<file path="src/rtl/sr_ff_driver.sv">
// Request driver for an SR flip-flop: one S or R pulse per accepted target bit, then Q is watched for up to TIMEOUT cycles.
// Done is 1 cycle after accept on a no-op and 3 cycles after accept on a drive; req_ready is low from accept until back in IDLE.
module sr_ff_driver #(
    parameter int TIMEOUT = 4,
    parameter int CNT_W   = 8
) (
    input  logic             clk,
    input  logic             rst_n,
    input  logic             req_valid,
    output logic             req_ready,
    input  logic             req_data,
    input  logic             Q_fb,
    output logic             S,
    output logic             R,
    output logic             busy,
    output logic             done,
    output logic             err,
    output logic [CNT_W-1:0] err_cnt
);

    localparam int WCNT_W = (TIMEOUT > 1) ? $clog2(TIMEOUT) : 1;
    localparam logic [WCNT_W-1:0] WCNT_LAST = WCNT_W'(TIMEOUT - 1);

    typedef enum logic [2:0] {
        ST_IDLE,
        ST_DRIVE,
        ST_WAIT,
        ST_DONE,
        ST_ERR
    } state_t;

    state_t            r_state;
    logic              r_tgt;
    logic [WCNT_W-1:0] r_wcnt;

    assign req_ready = (r_state == ST_IDLE);
    assign busy      = ~req_ready;

    always_ff @(posedge clk or negedge rst_n) begin
        if (!rst_n) begin
            r_state <= ST_IDLE;
            r_tgt   <= 1'b0;
            r_wcnt  <= '0;
            S       <= 1'b0;
            R       <= 1'b0;
            done    <= 1'b0;
            err     <= 1'b0;
            err_cnt <= '0;
        end else begin
            case (r_state)
                ST_IDLE: begin
                    if (req_valid) begin
                        r_tgt <= req_data;
                        // Cell already holds the target: skip the pulse entirely.
                        if (Q_fb == req_data) begin
                            r_state <= ST_DONE;
                            done    <= 1'b1;
                        end else begin
                            r_state <= ST_DRIVE;
                            S       <= req_data;
                            R       <= ~req_data;
                        end
                    end
                end
                ST_DRIVE: begin
                    S       <= 1'b0;
                    R       <= 1'b0;
                    r_wcnt  <= '0;
                    r_state <= ST_WAIT;
                end
                ST_WAIT: begin
                    if (Q_fb == r_tgt) begin
                        r_state <= ST_DONE;
                        done    <= 1'b1;
                    end else if (r_wcnt == WCNT_LAST) begin
                        r_state <= ST_ERR;
                        err     <= 1'b1;
                        if (err_cnt != {CNT_W{1'b1}}) begin
                            err_cnt <= err_cnt + CNT_W'(1);
                        end
                    end else begin
                        r_wcnt <= r_wcnt + WCNT_W'(1);
                    end
                end
                ST_DONE: begin
                    done    <= 1'b0;
                    r_state <= ST_IDLE;
                end
                ST_ERR: begin
                    err     <= 1'b0;
                    r_state <= ST_IDLE;
                end
                default: begin
                    S       <= 1'b0;
                    R       <= 1'b0;
                    done    <= 1'b0;
                    err     <= 1'b0;
                    r_state <= ST_IDLE;
                end
            endcase
        end
    end

endmodule

</file>
<file path="config.mk">
export PLATFORM = asap7
export DESIGN_NAME = sr_ff_driver
export DESIGN_NICKNAME = d
export VERILOG_FILES = /design/src/rtl/sr_ff_driver.sv
export SDC_FILE = /design/constraint.sdc
export NUM_CORES = 1
export LEC_CHECK = 0
export BUFFER_PORTS_ARGS = -buffer_cell BUFx2_ASAP7_75t_R
export CAP_MARGIN = 20
export CORE_MARGIN = 0.5
export CORE_UTILIZATION = 55
export CORNER = WC
export DETAILED_ROUTE_END_ITERATION = 7
export PLACE_DENSITY = 0.88
export SLEW_MARGIN = 10
export SYNTH_ARGS = -nofsm -noshare
export SYNTH_HDL_FRONTEND = slang
export SYNTH_SLANG_ARGS = --single-unit
export TNS_END_PERCENT = 50
</file>
<file path="constraint.sdc">
# times in ps, capacitances in fF
create_clock -name clk -period 740 [get_ports clk]
set_clock_uncertainty 5 [all_clocks]
set_input_delay 111 -clock clk [delete_from_list [all_inputs] [get_ports clk]]
set_output_delay 111 -clock clk [all_outputs]
set_load 5 [all_outputs]
</file>
==> results of run 1 <==
[cell type report]
| class | instances | area (µm²) | area share |
|---|---|---|---|
| repair buffers | 18 | 1.312 | 0.07601 |
| clock buffers | 4 | 0.3937 | 0.02280 |
| inverters | 18 | 0.7873 | 0.04561 |
| flip-flops and latches | 18 | 6.823 | 0.3953 |
| well taps | 36 | 1.050 | 0.06081 |
| multi-input cells | 54 | 6.109 | 0.3539 |
| tie cells | 18 | 0.7873 | 0.04561 |
[metrics by stage]
stage	instances	instance area, µm²	worst slack [ps]	total power [mW]	util
finish	166	17.26	285.9	0.1140	0.6998
global route	166	17.26	272.7	0.1182	0.6998
CTS	166	17.26	285.9	0.1144	0.6998
detailed placement	162	16.87	283.0	0.1008	0.6838
global placement	162	16.87	287.3	0.09947	0.6838
floorplan	115	15.19	326.1	0.09196	-
[per-layer routing]
metal	share of wire	GRT usage	up-vias	wire [µm]
M1	-	-	365	-
M2	0.35	0.1950	522	80
M3	0.52	0.1588	60	118
M4	0.079	0.02012	18	18
M5	0.040	0.04146	0	9
M6	0	0	0	0
M7	0	0	-	0
[cell families after synthesis]
logic type | Yosys count | share of synthesized area
flops | 18 | 0.4723
buf+inv | 25 | 0.1019
other cells | 1 | 0.003027
simple gates | 27 | 0.1907
xor+xnor | 7 | 0.07972
compound gates | 20 | 0.1524
[Yosys cell counts (3+ instances only)]
library cell  count  area [µm²]
NOR2x1            3      0.2624
AO21x1            8      0.6998
AND2x2            3      0.2624
OA21x2            3      0.3062
AND3x1            4      0.3499
OR3x1             6      0.5249
XNOR2x2           3      0.4811
OR5x1             3      0.3499
BUFx2             5      0.3645
AOI21x1           3      0.3499
DFFASRHQNx1      18       6.823
INVx1            18      0.7873
[worst reg2reg max path, stage delays in order (launching register included)]
cell and delay [ps]:
DFFASRHQNx1 149, NAND2x2 38, OR5x1 115, OR5x1 90
XNOR2x1 21
[state kept, by name (all words and copies together) (netlist names)]
register	cells
r_wcnt	2
err	1
done	1
R	1
err_cnt	8
r_tgt	1
S	1
r_state	3
[how the worst max path moves through the flow]
stage	from	end	slack (ps)	cells past startpoint
after floorplan	Q_fb	err_cnt[3]	326	5
after global placement	Q_fb	err_cnt[3]	287	5
after detailed placement	Q_fb	err_cnt[3]	283	5
after CTS	r_state[2]	busy	286	3
after global routing	r_state[2]	busy	273	3
final	r_state[2]	busy	286	3
[power breakdown]
group	total, mW	internal [mW]	switching (mW)
clock	0.0136	0.00681	0.00675
combinational	0.0567	0.0249	0.0317
sequential	0.0437	0.0331	0.0106
total	0.114	0.0648	0.0491
==> metrics, run 1 <==
outcome=finished, final reports clean; pwr dens=6603 mW/mm²; mean post-synth cell area=0.1474 µm²; Final Hold Viols=0; CTS tree=built; number of global-route vias before repair=883; normalized max-slew margin=0.5745; warning count from the yosys run=1; FF-to-FF End=err_cnt[3]; Overflow after GRT=0; largest net degree at the start of global routing=19; DRC viols=0; gpl congestion=0.5207; Layout Nets=136; Worst Path Max Fanout=10; 1st-iter DRT viols=5; worst skew pair latency=66 ps; Root Driver=BUFx2; Least-Margin Pin Slew=136.2 ps; DR vias=965; RSZ-0062 raised after global routing=no; Synth Flop Type=DFFASRHQNx1; most common cell after layout, fill and taps aside=BUFx2; worst min-delay path class=primary input to async pin; Num CTS Buffers=3; # port buffers=18; Worst-path clk slew=47 ps; Chip Width=6.125 µm; GRT Util Overall=0.08323; critical path endpoint category=output pin; crit path kind=register to output pin; VDD IR max=3433 µV; RR Startpoint=r_state[2]; cts repair resizes=0; Tcrit/Tclk final=0.6137; post-DP HPWL=168.6 µm; sequential share of the synthesized area=0.4723; Antenna Nets Post-Route=0; DIE AREA=37.52 µm²; worst path cell trace=AND3x1 > INVx1 > BUFx2; share of cells above drive strength 1=0.3000; Clock Path Buffers=2; diode count=0; CTS HTree Levels=1; CP bufs+invs=2; most frequent cells in the layout=21 x BUFx2, 18 x DFFASRHQNx1, 18 x TIEHIx1, 18 x INVx1, 8 x AO21x1; pins over their slew limit=0; Vias/cell=5.813; Fillers=122; worst r2r path cells=4; first-pass GRT wire length=373 µm; TritonRoute pass-1 iters=2; initial core utilization=0.5857; Layout Area Growth over Synthesis=19.47%; TNS Setup=0 ps; mapped cell area=14.45 µm²; Hold WS=44.81 ps; crit path max-delay cell type=DFFASRHQNx1; Async S/R FF share, synth=1.000; Ports=19; Achievable Freq=2202 MHz; Yosys reg bits=18; CP required=624 ps; Placeable Area=24.67 µm²; DR WL/cell=1.367 µm; final WL=227 µm; crit start category=register; largest stage delay on the critical path=149 ps; Hold-fix buffers, CTS=0; max-cap violations=0; CTS sink cnt=18; # setup viols final=0; CP top delay family=flip-flops; num rows=18; post-CTS setup buffer count=0; static leakage=143.0 nW; R2R Setup Slk=294 ps; Die Y=6.125 µm; Syn Inst Count=98; Synth cell types=27; fin crit period=454.1 ps; CP arrival=338 ps
No activity file was read; power rests on OpenSTA's default activity.
==> run 2, diff against run 1 <==
Settings changed: CORE_ASPECT_RATIO set to 1.75, CORE_UTILIZATION 55 to 50, PLACE_DENSITY 0.88 to 0.85.
Clock period 740 ps to 410 ps, I/O delays scaled along.
==> metrics, run 2 (same netlist as run 1, synthesis figures left out) <==
Chip Width=5.063 µm; TNS Setup=0 ps; Least-Margin Pin Slew=119.1 ps; worst min-delay path class=primary input to async pin; pins over their slew limit=0; critical path endpoint category=register; Vias/cell=5.087; placed insts=189; Fillers=176; Placed Area=18.14 µm²; crit start category=register; Root Driver=BUFx2; static leakage=158.3 nW; first-pass GRT wire length=409 µm; num rows=26; outcome=finished, final reports clean; share of cells above drive strength 1=0.3636; max reg flops=8; max-cap violations=0; Layout Area Growth over Synthesis=29.46%; CTS HTree Levels=1; gpl congestion=0.5524; final WL=239 µm; 1st-iter DRT viols=21; Num CTS Buffers=3; DR vias=992; most frequent cells in the layout=32 x BUFx2, 18 x DFFASRHQNx1, 18 x TIEHIx1, 18 x INVx1, 8 x AO21x1; number of global-route vias before repair=986; Ports=19; Achievable Freq=2526 MHz; most common cell after layout, fill and taps aside=BUFx2; Largest Register=err_cnt; TritonRoute pass-1 iters=2; # setup viols final=0; DRC viols=0; # port buffers=18; worst skew pair latency=67 ps; Largest regs=err_cnt (8), r_state (3), r_wcnt (2); Overflow after GRT=0; Final Hold Viols=0; CTS tree=built; Placeable Area=28.05 µm²; Layout Nets=149; fin crit period=396.0 ps; VDD IR max=3709 µV; crit path kind=register to register; Antenna Nets Post-Route=0; CTS sink cnt=18; initial core utilization=0.5151; Worst-path clk slew=49 ps; GRT Util Overall=0.08275; Tcrit/Tclk final=0.9657; DR WL/cell=1.226 µm; RSZ-0062 raised after global routing=no; Die Y=8.110 µm; post-DP HPWL=197.2 µm; diode count=0; CP required=449 ps; normalized max-slew margin=0.6278; DIE AREA=41.06 µm²; pwr dens=11620 mW/mm²; largest net degree at the start of global routing=19; Clock Path Buffers=2; CP arrival=435 ps; Design Area, Final=18.71 µm²; Final Non-Filler Cells=195; Worst Path Max Fanout=8
==> run 2: worst max-delay path: stages (launching register included) <==
cell	delay, ps
DFFASRHQNx1	98
BUFx3	36
NAND2x2	17
OR5x1	106
BUFx2	49
NOR3x1	24
OA22x2	40
==> run 2: routing by layer <==
| metal | wire length, µm | global-route usage | up-vias |
|---|---|---|---|
| M1 | - | - | 392 |
| M2 | 78 | 0.1618 | 554 |
| M3 | 141 | 0.1849 | 36 |
| M4 | 11 | 0.01501 | 10 |
| M5 | 8 | 0.03427 | 0 |
| M6 | 0 | 0 | 0 |
| M7 | 0 | 0 | - |
==> run 2: power breakdown <==
group          internal (mW)  total (mW)  switching [mW]  leakage (nW)
sequential            0.0596      0.0688         0.00912          40.8
clock                 0.0123      0.0246          0.0123          6.13
combinational         0.0540       0.124          0.0699           111
total                  0.126       0.217          0.0913           158
==> run 2: worst paths after layout <==
kind / endpoint / cells past startpoint / startpoint / slack [ps]
worst max-delay path: err_cnt[6] / 6 / r_state[2] / 14
worst min-delay path: done / 2 / rst_n / 16
worst max register to register: err_cnt[6] / 6 / r_state[2] / 14
worst min register to register: done / 1 / done / 77
max in group asynchronous: r_tgt / 2 / rst_n / 346
min in group clk: r_tgt / 2 / req_data / 25
==> run 2: per-stage QoR <==
step	hold WS [ps]	total power [mW]	util	setup WS [ps]
final	16.41	0.2173	0.6668	14.05
after global routing	16.53	0.2256	0.6668	0.9816
after CTS	17.28	0.2183	0.6663	5.152
after detailed placement	79.31	0.1937	0.6466	9.496
after global placement	78.73	0.1917	0.6466	17.74
after floorplan	28.25	0.1659	-	1.714
==> run 2: timing repair <==
item,in CTS,in global routing
hold buffers,1,0
endpoints found under the setup margin,1,2
resized for setup,0,1
cloned,0,0
pin swaps,0,2
setup buffers,1,0
endpoints found under the hold margin,18,0
==> run 2: final cells by class <==
type / instances / area, µm² / area share
tie cells: 18 / 0.7873 / 0.04209
multi-input cells: 54 / 6.109 / 0.3266
well taps: 52 / 1.516 / 0.08106
inverters: 18 / 0.7873 / 0.04209
repair buffers: 31 / 2.289 / 0.1224
clock buffers: 4 / 0.3937 / 0.02104
flip-flops and latches: 18 / 6.823 / 0.3648
==> run 3, diff against run 2 <==
Settings changed: ABC_AREA set to 1, CELL_PAD_IN_SITES_DETAIL_PLACEMENT set to 0, CELL_PAD_IN_SITES_GLOBAL_PLACEMENT set to 2, CORE_UTILIZATION 50 to 35, PLACE_DENSITY 0.85 to 0.86.
==> metrics, run 3 <==
post-DP HPWL=246.5 µm; Root Driver=BUFx2; Clock Path Buffers=2; Least-Margin Pin Slew=126.7 ps; CP required=344 ps; # port buffers=18; Worst-path clk slew=49 ps; Pwr Total=234.0 µW; Reg area=6.823 µm²; fin crit period=381.7 ps; outcome=finished, final reports clean; share of cells above drive strength 1=0.3253; Layout Area Growth over Synthesis=25.82%; final WL=292 µm; crit start category=register; Largest Register=err_cnt; GRT Util Overall=0.05859; Yosys reg bits=18; Num CTS Buffers=3; R2R Setup Slk=32 ps; crit path from=r_state[2]; Placeable Area=49.08 µm²; most frequent cells in the layout=25 x BUFx2, 18 x DFFASRHQNx1, 18 x TIEHIx1, 18 x INVx1, 18 x OAI21x1; worst r2r path cells=7; DRC viols=0; max reg flops=8; largest net degree at the start of global routing=19; Overflow after GRT=0; mapped cell area=17.85 µm²; FF-to-FF End=err_cnt[0]; max-cap violations=0; Tcrit/Tclk final=0.9310; Antenna Nets Post-Route=0; num rows=34; GR Layer Usage M4=0.01304; Layout Nets=172; area of the multi-input gates=9.681 µm²; warning count from the yosys run=1; number of global-route vias before repair=1193; Worst Path Max Fanout=6; GR Layer Usage M3=0.1436; pwr dens=10420 mW/mm²; CTS HTree Levels=1; CTS sink cnt=18; Most Used Layer, Global Route=M3; Chip Width=6.397 µm; mean post-synth cell area=0.1439 µm²; 1st-iter DRT viols=23; Async S/R FF share, synth=1.000; Vias/cell=4.915; RSZ-0062 raised after global routing=no; most common cell after layout, fill and taps aside=BUFx2; # setup viols final=0; Synth area leader=DFFASRHQNx1; DR WL/cell=1.248 µm; grt M2 use=0.1001; CP arrival=315 ps; initial core utilization=0.3636; top-area cell type share of the netlist area=0.3824; first-pass GRT wire length=503 µm; DIE AREA=66.82 µm²; static leakage=208.6 nW; VDD IR max=2372 µV; RR Startpoint=r_state[2]; Largest regs=err_cnt (8), r_state (3), r_wcnt (2); TNS Setup=0 ps; Die Y=10.45 µm; crit path kind=register to output pin; Achievable Freq=2620 MHz; Synth cell types=28; Critical Path End=busy; normalized max-slew margin=0.6040; Synth Flop Type=DFFASRHQNx1; Syn Inst Count=124; diode count=0; gpl congestion=0.5137; TritonRoute pass-1 iters=2; Final Hold Viols=0; worst skew pair latency=67 ps; DR vias=1150; Fillers=286; sequential share of the synthesized area=0.3824; Synth area leaders=DFFASRHQNx1 38%, OAI21x1 12%, XOR2x2 6.3%; top cells by count, synth=18 x DFFASRHQNx1, 18 x INVx1, 18 x OAI21x1; Ports=19; CTS tree=built; pins over their slew limit=0; critical path endpoint category=output pin; worst min-delay path class=primary input to async pin
-- run 3: logic make-up (layout without fill, tap and decap cells) --
group / after synthesis / count (layout) / share of synthesized area
adders and majority gates: 1 / 1 / 0.007353
other: 1 / 18 / 0.002451
xor gates and xnor gates: 10 / 10 / 0.09150
buffers and inverters: 24 / 49 / 0.07353
DFF: 18 / 18 / 0.3824
AOI/OAI and AO/OA: 27 / 27 / 0.1740
and+or+nand+nor: 43 / 43 / 0.2688
-- run 3: critical path, cell delays in order (launching register included) --
cell	delay, ps
DFFASRHQNx1	109
AND3x2	73
INVx5	20
BUFx2	44
-- run 3: through the flow --
stage / hold slack (ps) / setup slack [ps] / area (µm²) / utilization / std cells
2_1_floorplan: 28.25 / 64.16 / 18.59 / - / 141
6_report: 17.52 / 28.30 / 22.45 / 0.4575 / 234
5_1_grt: 19.00 / 16.84 / 22.45 / 0.4575 / 234
4_1_cts: 18.83 / 1.989 / 22.38 / 0.4560 / 233
3_5_place_dp: 77.73 / 37.46 / 21.74 / 0.4430 / 226
3_3_place_gp: 77.95 / 40.73 / 21.74 / 0.4430 / 226
-- run 3: how the worst min path moves through the flow --
| stage | endpoint | slack (ps) | cells past startpoint |
|---|---|---|---|
| 6_report | err_cnt[2] | 18 | 2 |
| 5_1_grt | err_cnt[3] | 19 | 2 |
| 3_5_place_dp | R | 78 | 1 |
| 4_1_cts | err_cnt[2] | 19 | 2 |
| 3_3_place_gp | S | 78 | 1 |
| 2_1_floorplan | R | 28 | 0 |
-- run 3: metal layers --
| metal | part of all wire | wire length [µm] | vias up |
|---|---|---|---|
| M6 | 0 | 0 | 0 |
| M1 | - | - | 453 |
| M2 | 0.31 | 91 | 648 |
| M7 | 0 | 0 | - |
| M4 | 0.045 | 13 | 12 |
| M5 | 0.031 | 9 | 0 |
| M3 | 0.61 | 178 | 37 |
-- run 3: timing repair --
action | 4_1_cts | 5_1_grt
hold endpoints to repair | 18 | 0
endpoints found under the setup margin | 2 | 2
hold buffers | 1 | 0
setup buffers | 2 | 1
resized for setup | 1 | 0
-- run 3: layout make-up --
type                    instances  area share
well taps                      68     0.08831
flip-flops and latches         18      0.3039
multi-input cells              81      0.4312
clock buffers                   4     0.01753
tie cells                      18     0.03506
repair buffers                 23     0.07532
inverters                      22     0.04870
-- run 3: power by group --
part / switching (mW) / internal [mW] / total [mW]
clock: 0.0129 / 0.0123 / 0.0252
sequential: 0.0135 / 0.0541 / 0.0676
combinational: 0.0853 / 0.0558 / 0.141
